`config.mk`:
```
export PLATFORM = asap7
export DESIGN_NAME = mem_arbiter_flat
export DESIGN_NICKNAME = d
export VERILOG_FILES = /design/src/rtl/mem_arbiter_if.sv /design/src/rtl/mem_arbiter.sv /design/src/flat_wrapper.sv
export SDC_FILE = /design/constraint.sdc
export NUM_CORES = 1
export LEC_CHECK = 0
export ABC_CLOCK_PERIOD_IN_PS = 489
export CAP_MARGIN = 20
export CELL_PAD_IN_SITES_DETAIL_PLACEMENT = 1
export CELL_PAD_IN_SITES_GLOBAL_PLACEMENT = 1
export CORE_AREA = 1 1 9.5 9.7
export CORNER = BC
export DETAILED_ROUTE_END_ITERATION = 6
export DIE_AREA = 0 0 10.5 10.7
export DONT_BUFFER_PORTS = 1
export PLACE_DENSITY = 0.94
export SYNTH_ARGS = -nofsm -noshare
export SYNTH_HDL_FRONTEND = slang
export SYNTH_SLANG_ARGS = --single-unit
```
`constraint.sdc`:
```
# times in ps, capacitances in fF
create_clock -name ph2_i -period 489 [get_ports ph2_i]
set_input_delay 24.45 -clock ph2_i [delete_from_list [all_inputs] [get_ports ph2_i]]
set_output_delay 24.45 -clock ph2_i [all_outputs]
set_load 10 [all_outputs]
```
`src/rtl/mem_arbiter_if.sv`:
```
// Bundle of the CPU, DMA and mem-side signals around mem_arbiter.
// The arbiter uses the slave modport; requesters and the mem model use master.
interface mem_arbiter_if;
    logic        cpu_req;
    logic        cpu_we;
    logic [15:0] cpu_addr;
    logic [7:0]  cpu_wdata;
    logic        cpu_gnt;
    logic        cpu_done;
    logic [7:0]  cpu_rdata;

    logic        dma_req;
    logic        dma_we;
    logic [15:0] dma_addr;
    logic [7:0]  dma_wdata;
    logic        dma_gnt;
    logic        dma_done;
    logic [7:0]  dma_rdata;

    logic [15:0] mem_addr;
    logic        mem_rw_sel;
    logic [7:0]  mem_wdata;
    logic        mem_wdata_oe;
    logic [7:0]  mem_rdata;
    logic        wr_err;

    modport slave (
        input  cpu_req, cpu_we, cpu_addr, cpu_wdata,
        input  dma_req, dma_we, dma_addr, dma_wdata,
        input  mem_rdata,
        output cpu_gnt, cpu_done, cpu_rdata,
        output dma_gnt, dma_done, dma_rdata,
        output mem_addr, mem_rw_sel, mem_wdata, mem_wdata_oe, wr_err
    );

    modport master (
        output cpu_req, cpu_we, cpu_addr, cpu_wdata,
        output dma_req, dma_we, dma_addr, dma_wdata,
        output mem_rdata,
        input  cpu_gnt, cpu_done, cpu_rdata,
        input  dma_gnt, dma_done, dma_rdata,
        input  mem_addr, mem_rw_sel, mem_wdata, mem_wdata_oe, wr_err
    );
endinterface

```
`src/rtl/mem_arbiter.sv`:
```
// CPU/DMA arbiter for the single-port mem block: CPU priority, DMA anti-starvation counter.
// Define MEM_ARB_ROM_PROTECT_EN to turn writes at or above ROM_BASE into dummy reads with wr_err.
module mem_arbiter #(
    parameter int unsigned MAX_WAIT = 4,
    parameter logic [15:0] ROM_BASE = 16'hC000
) (
    input logic          ph2_i,
    input logic          reset_i,
    mem_arbiter_if.slave bus_io
);

    localparam logic [1:0] IDLE  = 2'd0;
    localparam logic [1:0] ISSUE = 2'd1;
    localparam logic [1:0] WAIT  = 2'd2;

    localparam logic [3:0] MaxWait = 4'(MAX_WAIT);

`ifdef MEM_ARB_ROM_PROTECT_EN
    localparam bit RomProtect = 1'b1;
`else
    localparam bit RomProtect = 1'b0;
`endif

    logic [1:0]  state_q, state_d;
    logic        owner_q, owner_d;  // 1 = DMA owns the current access
    logic        we_q, we_d;
    logic        blk_q, blk_d;
    logic [3:0]  cnt_q, cnt_d;
    logic [15:0] mem_addr_q, mem_addr_d;
    logic [7:0]  mem_wdata_q, mem_wdata_d;
    logic        mem_rw_sel_q, mem_rw_sel_d;
    logic        cpu_gnt_q, cpu_gnt_d, dma_gnt_q, dma_gnt_d;
    logic        cpu_done_q, cpu_done_d, dma_done_q, dma_done_d;
    logic [7:0]  cpu_rdata_q, cpu_rdata_d, dma_rdata_q, dma_rdata_d;
    logic        wr_err_q, wr_err_d;

    logic        arb_edge, win_any, win_dma;
    logic        sel_we, sel_blk;
    logic [15:0] sel_addr;
    logic [7:0]  sel_wdata;

    assign arb_edge  = (state_q == IDLE) || (state_q == WAIT);
    assign win_any   = bus_io.cpu_req || bus_io.dma_req;
    assign win_dma   = bus_io.dma_req && ((cnt_q == MaxWait) || !bus_io.cpu_req);
    assign sel_we    = win_dma ? bus_io.dma_we    : bus_io.cpu_we;
    assign sel_addr  = win_dma ? bus_io.dma_addr  : bus_io.cpu_addr;
    assign sel_wdata = win_dma ? bus_io.dma_wdata : bus_io.cpu_wdata;
    assign sel_blk   = RomProtect && sel_we && (sel_addr >= ROM_BASE);

    always_comb begin
        state_d      = state_q;
        owner_d      = owner_q;
        we_d         = we_q;
        blk_d        = blk_q;
        cnt_d        = cnt_q;
        mem_addr_d   = mem_addr_q;
        mem_wdata_d  = mem_wdata_q;
        mem_rw_sel_d = 1'b1;
        cpu_gnt_d    = 1'b0;
        dma_gnt_d    = 1'b0;
        cpu_done_d   = 1'b0;
        dma_done_d   = 1'b0;
        cpu_rdata_d  = cpu_rdata_q;
        dma_rdata_d  = dma_rdata_q;
        wr_err_d     = 1'b0;

        if (state_q == ISSUE) begin
            state_d = WAIT;
        end

        // Completion of the access that is leaving WAIT.
        if (state_q == WAIT) begin
            wr_err_d = blk_q;
            if (owner_q) begin
                dma_done_d = 1'b1;
                if (!we_q) dma_rdata_d = bus_io.mem_rdata;
            end else begin
                cpu_done_d = 1'b1;
                if (!we_q) cpu_rdata_d = bus_io.mem_rdata;
            end
        end

        if (arb_edge) begin
            if (win_any) begin
                state_d      = ISSUE;
                owner_d      = win_dma;
                we_d         = sel_we;
                blk_d        = sel_blk;
                mem_addr_d   = sel_addr;
                mem_wdata_d  = sel_wdata;
                mem_rw_sel_d = ~(sel_we && !sel_blk);
                cpu_gnt_d    = !win_dma;
                dma_gnt_d    = win_dma;
            end else begin
                state_d = IDLE;
            end
            if (bus_io.dma_req) begin
                if (win_dma) begin
                    cnt_d = 4'd0;
                end else if (cnt_q != MaxWait) begin
                    cnt_d = cnt_q + 4'd1;
                end
            end
        end
    end

    always_ff @(posedge ph2_i or posedge reset_i) begin
        if (reset_i) begin
            state_q      <= IDLE;
            owner_q      <= 1'b0;
            we_q         <= 1'b0;
            blk_q        <= 1'b0;
            cnt_q        <= 4'd0;
            mem_addr_q   <= 16'h0000;
            mem_wdata_q  <= 8'h00;
            mem_rw_sel_q <= 1'b1;
            cpu_gnt_q    <= 1'b0;
            dma_gnt_q    <= 1'b0;
            cpu_done_q   <= 1'b0;
            dma_done_q   <= 1'b0;
            cpu_rdata_q  <= 8'h00;
            dma_rdata_q  <= 8'h00;
            wr_err_q     <= 1'b0;
        end else begin
            state_q      <= state_d;
            owner_q      <= owner_d;
            we_q         <= we_d;
            blk_q        <= blk_d;
            cnt_q        <= cnt_d;
            mem_addr_q   <= mem_addr_d;
            mem_wdata_q  <= mem_wdata_d;
            mem_rw_sel_q <= mem_rw_sel_d;
            cpu_gnt_q    <= cpu_gnt_d;
            dma_gnt_q    <= dma_gnt_d;
            cpu_done_q   <= cpu_done_d;
            dma_done_q   <= dma_done_d;
            cpu_rdata_q  <= cpu_rdata_d;
            dma_rdata_q  <= dma_rdata_d;
            wr_err_q     <= wr_err_d;
        end
    end

    assign bus_io.cpu_gnt      = cpu_gnt_q;
    assign bus_io.cpu_done     = cpu_done_q;
    assign bus_io.cpu_rdata    = cpu_rdata_q;
    assign bus_io.dma_gnt      = dma_gnt_q;
    assign bus_io.dma_done     = dma_done_q;
    assign bus_io.dma_rdata    = dma_rdata_q;
    assign bus_io.mem_addr     = mem_addr_q;
    assign bus_io.mem_rw_sel   = mem_rw_sel_q;
    assign bus_io.mem_wdata    = mem_wdata_q;
    assign bus_io.mem_wdata_oe = ~mem_rw_sel_q;
    assign bus_io.wr_err       = wr_err_q;

endmodule

```
`src/flat_wrapper.sv`:
```
// flat-port wrapper written by rule: the top's interface ports become plain ports
module mem_arbiter_flat 
#(
    parameter int unsigned MAX_WAIT = 4,
    parameter logic [15:0] ROM_BASE = 16'hC000
)
  (ph2_i, reset_i, bus_io_cpu_req, bus_io_cpu_we, bus_io_cpu_addr, bus_io_cpu_wdata, bus_io_dma_req, bus_io_dma_we, bus_io_dma_addr, bus_io_dma_wdata, bus_io_mem_rdata, bus_io_cpu_gnt, bus_io_cpu_done, bus_io_cpu_rdata, bus_io_dma_gnt, bus_io_dma_done, bus_io_dma_rdata, bus_io_mem_addr, bus_io_mem_rw_sel, bus_io_mem_wdata, bus_io_mem_wdata_oe, bus_io_wr_err);
  mem_arbiter_if bus_io_i ();
  input logic ph2_i;
  input logic reset_i;
  input wire logic [$bits(bus_io_i.cpu_req)-1:0] bus_io_cpu_req;
  input wire logic [$bits(bus_io_i.cpu_we)-1:0] bus_io_cpu_we;
  input wire logic [$bits(bus_io_i.cpu_addr)-1:0] bus_io_cpu_addr;
  input wire logic [$bits(bus_io_i.cpu_wdata)-1:0] bus_io_cpu_wdata;
  input wire logic [$bits(bus_io_i.dma_req)-1:0] bus_io_dma_req;
  input wire logic [$bits(bus_io_i.dma_we)-1:0] bus_io_dma_we;
  input wire logic [$bits(bus_io_i.dma_addr)-1:0] bus_io_dma_addr;
  input wire logic [$bits(bus_io_i.dma_wdata)-1:0] bus_io_dma_wdata;
  input wire logic [$bits(bus_io_i.mem_rdata)-1:0] bus_io_mem_rdata;
  output wire logic [$bits(bus_io_i.cpu_gnt)-1:0] bus_io_cpu_gnt;
  output wire logic [$bits(bus_io_i.cpu_done)-1:0] bus_io_cpu_done;
  output wire logic [$bits(bus_io_i.cpu_rdata)-1:0] bus_io_cpu_rdata;
  output wire logic [$bits(bus_io_i.dma_gnt)-1:0] bus_io_dma_gnt;
  output wire logic [$bits(bus_io_i.dma_done)-1:0] bus_io_dma_done;
  output wire logic [$bits(bus_io_i.dma_rdata)-1:0] bus_io_dma_rdata;
  output wire logic [$bits(bus_io_i.mem_addr)-1:0] bus_io_mem_addr;
  output wire logic [$bits(bus_io_i.mem_rw_sel)-1:0] bus_io_mem_rw_sel;
  output wire logic [$bits(bus_io_i.mem_wdata)-1:0] bus_io_mem_wdata;
  output wire logic [$bits(bus_io_i.mem_wdata_oe)-1:0] bus_io_mem_wdata_oe;
  output wire logic [$bits(bus_io_i.wr_err)-1:0] bus_io_wr_err;
  assign bus_io_i.cpu_req = bus_io_cpu_req;
  assign bus_io_i.cpu_we = bus_io_cpu_we;
  assign bus_io_i.cpu_addr = bus_io_cpu_addr;
  assign bus_io_i.cpu_wdata = bus_io_cpu_wdata;
  assign bus_io_i.dma_req = bus_io_dma_req;
  assign bus_io_i.dma_we = bus_io_dma_we;
  assign bus_io_i.dma_addr = bus_io_dma_addr;
  assign bus_io_i.dma_wdata = bus_io_dma_wdata;
  assign bus_io_i.mem_rdata = bus_io_mem_rdata;
  assign bus_io_cpu_gnt = bus_io_i.cpu_gnt;
  assign bus_io_cpu_done = bus_io_i.cpu_done;
  assign bus_io_cpu_rdata = bus_io_i.cpu_rdata;
  assign bus_io_dma_gnt = bus_io_i.dma_gnt;
  assign bus_io_dma_done = bus_io_i.dma_done;
  assign bus_io_dma_rdata = bus_io_i.dma_rdata;
  assign bus_io_mem_addr = bus_io_i.mem_addr;
  assign bus_io_mem_rw_sel = bus_io_i.mem_rw_sel;
  assign bus_io_mem_wdata = bus_io_i.mem_wdata;
  assign bus_io_mem_wdata_oe = bus_io_i.mem_wdata_oe;
  assign bus_io_wr_err = bus_io_i.wr_err;
  mem_arbiter #(.MAX_WAIT(MAX_WAIT), .ROM_BASE(ROM_BASE)) u_core (.ph2_i(ph2_i), .reset_i(reset_i), .bus_io(bus_io_i));
endmodule
```
==> metrics.yaml, run 1 <==
outcome: "completed"
syn2layout_area_growth_pct: 29.15
min_from: "bus_io_dma_req"
crit_chain: "INVx5 > AO21x1 > AND2x2 > AO221x1 > BUFx2"
ys_types: 29
rows: 31
maxSlewViolCount: 0
fin_nets: 448
detail-route-antenna-nets: 0
hold_violations: 0
p_sw_share_pct: 49.88
avgSynthCellArea_sq_um: 0.1545
ios: 109
fin_crit_sh_pct: 45.94
coreArea_sq_um: 70.51
clock_power_share_pct: 7.7
routedLengthm2_um: 295
h-tree-depth: 2
fp.dieW_um: 10.50
endpoint_kind: "register"
grt_max_degree: 34
cts_tree: "done"
required_ps: 520
placed_cell_area_sq_um: 38.83
fmax_mhz: 4452
ir_worst_vdd_v: 0.003722
powerDensity_nw_per_um2: 21540
slew_headroom_pct: 36.30
max_stage_delay_ps: 73
synth_top_area_share_pct: 55.10
rsz0062_at_grt: "false"
route.detailed.drc: 0
cts-buffers-inserted: 5
r2r_cells: 5
netlist_top_cells_area: "DFFASRHQNx1 (55%), AO221x1 (10%), AND2x2 (6.2%), INVx1 (6.2%), OA21x2 (4.8%)"
p_sw_uw: 506.0
clock_skew_ps: 4.456
routed_wl_um: 997
power_leakage_uw: 0.02018
multi_input_area_sq_um: 11.93
yosysTopAreaCell: "DFFASRHQNx1"
wl_per_cell_um: 2.220
total_power_uw: 1015
period_minus_slack_ps: 224.6
wl_m4_um: 104
drtPass1Iterations: 4
start_util_pct: 51.72
hold_depth: 3
syn_area_sq_um: 36.47
clockBufferDepth: 2
globalRouteOverflowTotal: 0
dieHeight_um: 10.70
crit_slowest_cell: "DFFASRHQNx1"
hpwl_um: 583.2
num-fill-cells: 554
cts_resized: 0
seqPwrFrac_pct: 32.5
tightest_slew_ps: 203.9
worstSetupPathType: "reg -> reg"
finalSetupViolCount: 0
seq_area_sq_um: 20.09
yosysSeqAreaShare_pct: 55.10
cts_sinks: 53
hold_class: "in -> reg"
grt_pass1_vias: 2950
crit_buf_inv: 2
maxCapViolCount: 0
p_comb_share_pct: 59.8
io_buffers: 0
grtUsageTotal_pct: 10.87
ys_async_sr_fraction_pct: 100.0
cp_max_fo: 27
cts_root_buf: "BUFx2"
worstPathArrival_ps: 256
ys_warn_count: 1
startpoint: "u_core.state_q[0]$_DFFE_PP0P_"
first_iter_violations: 105
drive_above_1_share_pct: 42.38
diodes: 0
routed-via-count: 2880
clk_latency_ps: 43
finalInstanceArea_sq_um: 47.09
die_area_sq_um: 112.4
cp_num_cells: 5
place_congestion: 0.5327
critPathTopFamily: "compound AO/OA/AOI/OAI gates"
syn_inst: 236
vias_per_cell: 6.414
p_int_uw: 508.5
synthFlopType: "DFFASRHQNx1"
setup_tns_ps: 0
start_kind: "register"
wl_m3_um: 536
ys_ff_latch: 53
r2r-start: "u_core.state_q[0]$_DFFE_PP0P_"
clkTransAtPathRegs_ps: 34
grt_pass1_wl_mm: 1.517
## worst register-to-register path, stage delays in order (launching register included)
cell,delay (ps)
DFFASRHQNx1,73
INVx5,13
AO21x1,64
AND2x2,33
AO221x1,17
BUFx2,15
## state kept, by name, indices dropped and copies added (netlist names), 2 cells and up
| name | cells |
|---|---|
| u_core.cnt_q | 4 |
| u_core.bus_io.mem_addr | 16 |
| u_core.bus_io.dma_rdata | 8 |
| u_core.bus_io.mem_wdata | 8 |
| u_core.bus_io.cpu_rdata | 8 |
| u_core.state_q | 2 |
## cell families (layout without fill, tap and decap cells)
family / count (synthesis) / in the layout / synth area share (%)
buf+inv: 70 / 169 / 11.96
other cells: 2 / 54 / 0.2399
flops: 53 / 53 / 55.10
simple gates: 59 / 59 / 14.67
compound gates: 52 / 52 / 18.03
## cell type report
type,instances,area share (%)
clock buffer,7,1.300
clock inverter,1,0.1548
inverter,56,5.418
multi-input combinational,111,25.32
sequential,53,42.66
tap,62,3.839
tie,54,5.015
timing repair buffer,105,16.28
## metrics by stage
step,setup slack [ps],util (%),hold slack [ps],instances
after floorplan,323.0,-,19.73,288
after global placement,288.6,55.07,20.62,337
after detailed placement,283.8,55.07,20.91,337
after CTS,266.3,66.48,-3.942,446
after global routing,257.0,66.79,2.176,449
final,264.4,66.79,4.294,449
## worst paths after layout
| check | end | slack (ps) |
|---|---|---|
| setup / recovery | u_core.bus_io.mem_addr[7]$_DFFE_PP0P_ | 264 |
| setup reg to reg | u_core.bus_io.mem_addr[7]$_DFFE_PP0P_ | 264 |
| min in group asynchronous | u_core.bus_io.mem_addr[3]$_DFFE_PP0P_ | 18 |
| max in group asynchronous | u_core.bus_io.mem_rw_sel$_DFF_PP1_ | 369 |
| hold / removal | u_core.cnt_q[0]$_DFFE_PP0P_ | 4 |
| hold reg to reg | u_core.state_q[0]$_DFFE_PP0P_ | 44 |
## synth_stat cells, types with 2 or more instances
master        n
OR4x1         3
AO21x1        5
OA21x2       17
BUFx3         2
AO221x1      25
INVx1        52
AND4x1        3
NAND2x1      18
INVx2         3
OAI22x1       2
AND2x2       26
BUFx2         2
BUFx6f        6
DFFASRHQNx1  53
BUFx4f        3
AND3x1        3
## cells in the final DEF (no fill, tap or decap), drive strengths merged
master | netlist | routed
BUF | 14 | 112
INV | 56 | 57
DFFASRHQN | 53 | 53
TIEHI | 1 | 53
AND2 | 27 | 27
AO221 | 25 | 25
NAND2 | 18 | 18
OA21 | 17 | 17
AO21 | 5 | 5
AND3 | 4 | 4
OR4 | 3 | 3
AND4 | 3 | 3
OAI22 | 2 | 2
OAI21 | 1 | 1
AO31 | 1 | 1
OR5 | 1 | 1
OR3 | 1 | 1
NOR2 | 1 | 1
OR2 | 1 | 1
AOI21 | 1 | 1
TIELO | 1 | 1
## routing by layer
metal | track usage [%] | part of all wire (%) | vias to the layer above
M7 | 0 | 0 | -
M6 | 0 | 0 | 0
M5 | 3.480 | 6.0 | 0
M4 | 4.327 | 10 | 75
M3 | 25.30 | 54 | 235
M2 | 19.48 | 30 | 1564
M1 | - | - | 1006
## power groups by stage
stage               sequential (uW)  combinational, uW  clock [uW]
CTS                             328                595        77.9
global placement                330                509           0
global route                    335                624        81.7
finish                          330                606        78.2
floorplan                       322                521           0
detailed placement              333                515           0
## repair_timing
item                                   in CTS  in global routing
setup buffers                               0                  0
endpoints found under the hold margin      46                  3
hold buffers                              101                  3
No activity file was read; power rests on OpenSTA's default activity.
==> run 2: changes to the inputs <==
ABC_CLOCK_PERIOD_IN_PS = 200   (was 489)
CORE_AREA = 1 1 10.3 10.5   (was 1 1 9.5 9.7)
DIE_AREA = 0 0 11.3 11.5   (was 0 0 10.5 10.7)
PLACE_DENSITY = 0.85   (was 0.94)
clock period = 200 ps   (was 489 ps; I/O delays follow)
==> run 2 against run 1 <==
  * Wire length rose by 6.6%
  * Combinational power rose to 2.6 times the previous value
  * Global-route usage fell by 2.2 points
  * First-iteration DRC count fell by 2.9%
  * Design area rose by 12%
  * Maximum frequency rose by 18%
  * Sequential cell count did not move
  * Largest power group unchanged
==> metrics.yaml, run 2 (synthesized netlist as in run 1, its figures left out) <==
ir_worst_vdd_v: 0.01029  # +180%
finalInstanceArea_sq_um: 52.77  # +12%
routed-via-count: 3104  # +7.8%
crit_slowest_cell: "DFFASRHQNx1"
route.detailed.drc: 0  # unchanged
tightest_slew_ps: 74.41  # -129.4 ps
cts_setup_buffers: 0  # unchanged
coreArea_sq_um: 84.77  # +20%
ios: 109  # unchanged
cts_sinks: 53  # unchanged
grt_pass1_vias: 2815  # -4.6%
crit_chain: "INVx5 > OR4x1 > BUFx3 > NAND2x1 > OA21x2 > BUFx2"
crit_buf_inv: 3  # +1
finalSetupViolCount: 0  # unchanged
period_minus_slack_ps: 190.6  # -34.02 ps
worstSetupPathType: "reg -> reg"
clock_skew_ps: 5.614  # +1.157 ps
max_stage_delay_ps: 69  # -4 ps
power_leakage_uw: 0.02387  # +18%
fin_nets: 520  # +16%
drive_above_1_share_pct: 51.31  # +8.9 points
critPathTopFamily: "flip-flops"
cp_num_cells: 6  # +1
required_ps: 230  # -291 ps
maxSlewViolCount: 0  # unchanged
fin_crit_sh_pct: 95.30  # +49 points
hold_depth: 4  # +1
grt_max_degree: 28  # -18%
first_iter_violations: 102  # -2.9%
grt_pass1_wl_mm: 1.425  # -6.1%
start_util_pct: 43.02  # -8.7 points
clockBufferDepth: 2  # unchanged
vias_per_cell: 5.901  # -8.0%
fp.dieW_um: 11.30  # +7.6%
clkTransAtPathRegs_ps: 35  # about the same
h-tree-depth: 2  # unchanged
powerDensity_nw_per_um2: 47970  # +120%
placed_cell_area_sq_um: 39.67  # +2.2%
start_kind: "register"
setup_tns_ps: 0  # unchanged
post-place-ws_ps: 24.12  # -259.7 ps
r2r_cells: 6  # +1
multi_input_area_sq_um: 12.03  # +0.86%
place_congestion: 0.5425  # +1.8%
cts_root_buf: "BUFx2"
rows: 34  # +9.7%
outcome: "completed"
seq_area_sq_um: 20.09  # unchanged
hold_slack_ps: 2.496  # -1.798 ps
globalRouteOverflowTotal: 0  # unchanged
maxCapViolCount: 0  # unchanged
cp_max_fo: 16  # -41%
detail-route-antenna-nets: 0  # unchanged
fin_ws_ps: 9.393  # -255.0 ps
slew_headroom_pct: 76.75  # +40 points
fmax_mhz: 5246  # +18%
endpoint_kind: "register"
clk_latency_ps: 43  # about the same
hpwl_um: 578.1  # -0.87%
grtUsageTotal_pct: 8.628  # -2.2 points
drtPass1Iterations: 5  # +1
syn2layout_area_growth_pct: 44.70
cts_tree: "done"
wl_per_cell_um: 2.021  # -9.0%
num-fill-cells: 669  # +21%
dieHeight_um: 11.50  # +7.5%
final_common_cell: "BUFx2"
cts-buffers-inserted: 5  # unchanged
layout_common_cells: "BUFx2 (174), DFFASRHQNx1 (53), TIEHIx1 (53)"
hold_class: "in -> reg"
io_buffers: 0  # unchanged
hold_violations: 0  # unchanged
rsz0062_at_grt: "false"
die_area_sq_um: 130.0  # +16%
largest_reg_flops: 16  # unchanged
worstPathArrival_ps: 220  # -36 ps
routed_wl_mm: 1.063  # +6.6%
diodes: 0  # unchanged
[run 2: changes by cell type in the layout (fill, tap and decap cells not counted)]
cell / delta
BUFx2: +64
BUFx3: +6
AND3x2: -1
AND3x4: +1
BUFx12: +1
BUFx6f: +1
BUFx8: -1
[run 2: layout make-up]
type,instances,share of cell area [%]
Clock buffer,6,1.133
Timing Repair Buffer,177,24.79
Inverter,56,4.836
Clock inverter,1,0.1382
Tie cell,54,4.476
Sequential cell,53,38.08
Multi-Input combinational cell,111,22.80
Tap cell,68,3.758
[run 2: path summary, 6_finish.rpt]
check,end,slack (ps),startpoint
worst max-delay path,u_core.bus_io.cpu_rdata[7]$_DFFE_PP0P_,9,u_core.state_q[0]$_DFFE_PP0P_
worst min-delay path,u_core.bus_io.mem_addr[12]$_DFFE_PP0P_,2,bus_io_cpu_addr[12]
worst max register to register,u_core.bus_io.cpu_rdata[7]$_DFFE_PP0P_,9,u_core.state_q[0]$_DFFE_PP0P_
worst min register to register,u_core.state_q[0]$_DFFE_PP0P_,39,u_core.state_q[1]$_DFFE_PP0P_
max in group asynchronous,u_core.bus_io.cpu_rdata[7]$_DFFE_PP0P_,163,reset_i
min in group asynchronous,u_core.bus_io.mem_rw_sel$_DFF_PP1_,5,reset_i
[run 2: metrics by stage]
stage          instances  util, %  power [uW]
2_1_floorplan        288        -        2062
3_3_place_gp         350    46.80        2078
3_5_place_dp         350    46.80        2095
4_1_cts              458    56.28        2440
5_1_grt              526    62.25        2605
6_report             526    62.25        2531
[run 2: per-layer routing]
metal	up-vias	wire, um	part of all wire [%]	global-route usage (%)
M1	1149	-	-	-
M2	1633	306	29	17.35
M3	241	554	52	17.22
M4	81	104	9.8	2.968
M5	0	97	9.1	5.065
M6	0	0	0	0
M7	-	0	0	0
[run 2: power by group]
| part | total, uW | internal, uW | switching (uW) |
|---|---|---|---|
| clock | 194 | 71.3 | 123 |
| sequential | 786 | 671 | 116 |
| combinational | 1550 | 551 | 999 |
[run 2: timing repair]
item	in CTS	in global routing
hold endpoints to repair	66	26
endpoints found under the setup margin	0	5
resized for setup	0	1
hold buffers	101	68
[run 2: worst reg2reg max path: stages, from the launching register on]
cell	delay, ps
DFFASRHQNx1	69
INVx5	11
OR4x1	24
BUFx3	25
NAND2x1	17
OA21x2	17
BUFx2	13
==> run 3: changes to the inputs <==
ABC_AREA = 1   (was unset)
CORE_AREA = 1 1 10.6 10.8   (was 1 1 10.3 10.5)
DIE_AREA = 0 0 11.6 11.8   (was 0 0 11.3 11.5)
PLACE_DENSITY = 0.87   (was 0.85)
==> run 3 against run 2 <==
  * The flow now finishes with violations (negative hold slack, negative setup slack)
  * Hold slack worse by 17 ps
  * Synthesized cell count grew 19%
  * Maximum frequency is 5.7% lower
  * Sequential power up 1%
  * Utilization up 2.1 points
  * Power up 5.7%
  * Die area is 5.3% higher
  * Largest cell class unchanged
  * Non-clock buffer count grew 42
  * Setup slack worse by 11 ps
  * Largest power group unchanged
==> metrics.yaml, run 3 <==
outcome: "complete, but fails checks"
failed_checks: "negative hold slack, negative setup slack"
grt_pass1_wl_mm: 1.542  # +8.2%
yosys-top-cells-count: "NAND2x1 (69), DFFASRHQNx1 (53), INVx1 (52), AND2x2 (29), AOI21x1 (28)"
die_area_sq_um: 136.9  # +5.3%
fp.dieW_um: 11.60  # +2.7%
min_from: "bus_io_cpu_addr[9]"
crit_slowest_cell: "DFFASRHQNx1"
syn_inst: 280  # +19%
ys_async_sr_fraction_pct: 100.0  # unchanged
fmax_mhz: 4948  # -5.7%
hold_slack_ps: -14.55  # -17.05 ps
ios: 109  # unchanged
syn2layout_area_growth_pct: 51.61
p_sw_share_pct: 52.62  # +3.7 points
wl_per_cell_um: 2.181  # +7.9%
worstPathArrival_ps: 233  # +12 ps
crit_buf_inv: 3  # unchanged
period_minus_slack_ps: 202.1  # +11.49 ps
cts_tree: "done"
worstSetupPathType: "reg -> reg"
endpoint_kind: "register"
clkTransAtPathRegs_ps: 39  # +4 ps
tightest_slew_ps: 78.42  # +4.007 ps
slew_headroom_pct: 75.49  # -1.3 points
yosysSeqAreaShare_pct: 50.98  # -4.1 points
synth_top_area_share_pct: 50.98  # -4.1 points
rows: 36  # +5.9%
yosysTopAreaCell: "DFFASRHQNx1"
globalRouteOverflowTotal: 0  # unchanged
required_ps: 231  # about the same
place_congestion: 0.5410  # -0.28%
hold_violations: 22  # +22
finalSetupViolCount: 6  # +6
grtUsageTotal_pct: 8.844  # +0.22 points
start_kind: "register"
drtPass1Iterations: 4  # -1
ys_ff_latch: 53  # unchanged
p_comb_share_pct: 62.1  # +0.8 points
final_common_cell: "BUFx2"
min_to: "u_core.bus_io.mem_addr[9]$_DFFE_PP0P_"
vias_per_cell: 5.765  # -2.3%
ir_worst_vdd_v: 0.01244  # +21%
routed-via-count: 3574  # +15%
p_sw_uw: 1408  # +14%
total_power_uw: 2676  # +5.7%
cp_num_cells: 8  # +2
r2r-start: "u_core.cnt_q[2]$_DFFE_PP0P_"
h-tree-depth: 2  # unchanged
hold_depth: 4  # unchanged
p_int_uw: 1268  # -2.0%
fin_nets: 609  # +17%
start_util_pct: 42.42  # -0.60 points
wl_m3_um: 749  # +35%
layout_common_cells: "BUFx2 (211), NAND2x1 (69), DFFASRHQNx1 (53), TIEHIx1 (53), INVx1 (52)"
r2r_cells: 8  # +2
first_iter_violations: 35  # -66%
critPathTopFamily: "flip-flops"
netlist_top_cells_area: "DFFASRHQNx1 (51%), NAND2x1 (15%), AOI21x1 (8.3%), OAI21x1 (6.5%), AND2x2 (6.4%)"
maxCapViolCount: 0  # unchanged
syn_area_sq_um: 39.41  # +8.1%
clock_power_share_pct: 8.1  # +0.4 points
route.detailed.drc: 0  # unchanged
grt_max_degree: 28  # unchanged
finalInstanceArea_sq_um: 59.75  # +13%
max_stage_delay_ps: 56  # -13 ps
hpwl_um: 632.5  # +9.4%
dieHeight_um: 11.80  # +2.6%
detail-route-antenna-nets: 0  # unchanged
power_leakage_uw: 0.03088  # +29%
cp_max_fo: 11  # -5
grt_pass1_vias: 3092  # +9.8%
clk_latency_ps: 44  # about the same
r2r_end: "u_core.bus_io.mem_addr[6]$_DFFE_PP0P_"
fin_crit_sh_pct: 101.0  # +5.7 points
placed_cell_area_sq_um: 43.94  # +11%
cts_sinks: 53  # unchanged
fin_ws_ps: -2.093  # -11.49 ps
clockBufferDepth: 2  # unchanged
seqPwrFrac_pct: 29.7  # -1.4 points
ys_types: 19  # -34%
drive_above_1_share_pct: 47.45  # -3.9 points
reg2reg_slack_ps: -2  # -11 ps
yosysMostFrequentCell: "NAND2x1"
routed_wl_mm: 1.352  # +27%
synthFlopType: "DFFASRHQNx1"
cts_resized: 0  # unchanged
diodes: 0  # unchanged
cp_common_cell: "NAND2x1"
routedLengthm2_um: 389  # +27%
coreArea_sq_um: 92.90  # +9.6%
largest_reg_flops: 16  # unchanged
ys_warn_count: 1  # unchanged
clock_skew_ps: 4.473  # -1.140 ps
maxSlewViolCount: 0  # unchanged
crit_chain: "INVx2 > NAND2x1 > OAI21x1 > AND2x2 > BUFx6f > AOI21x1 > BUFx2 > NAND2x1"
cts-buffers-inserted: 5  # unchanged
hold_class: "in -> reg"
avgSynthCellArea_sq_um: 0.1408  # -8.9%
num-fill-cells: 767  # +15%
powerDensity_nw_per_um2: 44780  # -6.6%
cts_root_buf: "BUFx2"
wl_m4_um: 125  # +20%
io_buffers: 0  # unchanged
## run 3: worst max path at each step
| stage | startpoint | to |
|---|---|---|
| after floorplan | u_core.cnt_q[0]$_DFFE_PP0P_ | u_core.bus_io.mem_addr[11]$_DFFE_PP0P_ |
| after global routing | u_core.cnt_q[2]$_DFFE_PP0P_ | u_core.bus_io.mem_addr[6]$_DFFE_PP0P_ |
| after detailed placement | u_core.cnt_q[2]$_DFFE_PP0P_ | u_core.bus_io.mem_addr[13]$_DFFE_PP0P_ |
| after global placement | u_core.cnt_q[2]$_DFFE_PP0P_ | u_core.bus_io.mem_addr[9]$_DFFE_PP0P_ |
| final | u_core.cnt_q[2]$_DFFE_PP0P_ | u_core.bus_io.mem_addr[6]$_DFFE_PP0P_ |
| after CTS | u_core.cnt_q[2]$_DFFE_PP0P_ | u_core.bus_io.mem_wdata[6]$_DFFE_PP0P_ |
## run 3: final cells by class
class | count | area [sq um] | share of cell area (%)
clock inverter | 2 | 0.1895 | 0.3172
tap | 72 | 2.100 | 3.514
multi-input combinational | 161 | 15.63 | 26.16
tie | 54 | 2.362 | 3.953
inverter | 53 | 2.333 | 3.904
sequential | 53 | 20.09 | 33.63
clock buffer | 6 | 0.5978 | 1.000
timing repair buffer | 219 | 16.45 | 27.53
## run 3: per-layer routing
layer	share of wire, %	up-vias	global-route usage [%]
M7	0	-	0
M6	0	0	0
M5	6.4	0	2.728
M4	9.2	75	3.751
M3	55	260	20.46
M2	29	1929	16.06
M1	-	1310	-
## run 3: logic make-up (layout without fill, tap and decap cells)
logic type      after synthesis  count (layout)  synth area share [%]
compound gates               53              53                 15.50
flops                        53              53                 50.98
simple gates                107             107                 23.75
other cells                   2              54                0.2220
buf+inv                      64             280                 9.138
xor+xnor                      1               1                0.4070
## run 3: worst reg2reg max path, stage delays in order (launching register included)
cell and delay (ps):
DFFASRHQNx1 56, INVx2 11, NAND2x1 12, OAI21x1 17, AND2x2 32, BUFx6f 26, AOI21x1 12, BUFx2 15
NAND2x1 8
## run 3: per-stage QoR
step	TNS [ps]	util (%)	worst slack (ps)	instances
after CTS	0	56.07	8.929	515
after detailed placement	0	47.30	26.97	406
after floorplan	0	-	27.77	332
final	-5.700	64.31	-2.093	620
after global placement	0	47.30	30.27	406
after global routing	-37.67	64.31	-5.799	620
## run 3: what timing repair did
action                                 CTS  global route
setup buffers                            0             0
hold buffers                           101           105
endpoints found under the hold margin   64            71
## run 3: power by group through the flow
| stage | clock network [uW] | registers, uW | logic [uW] |
|---|---|---|---|
| after detailed placement | 0 | 797 | 1340 |
| after global placement | 0 | 791 | 1320 |
| final | 218 | 796 | 1660 |
| after floorplan | 0 | 790 | 1240 |
| after global routing | 223 | 805 | 1710 |
| after CTS | 218 | 784 | 1540 |
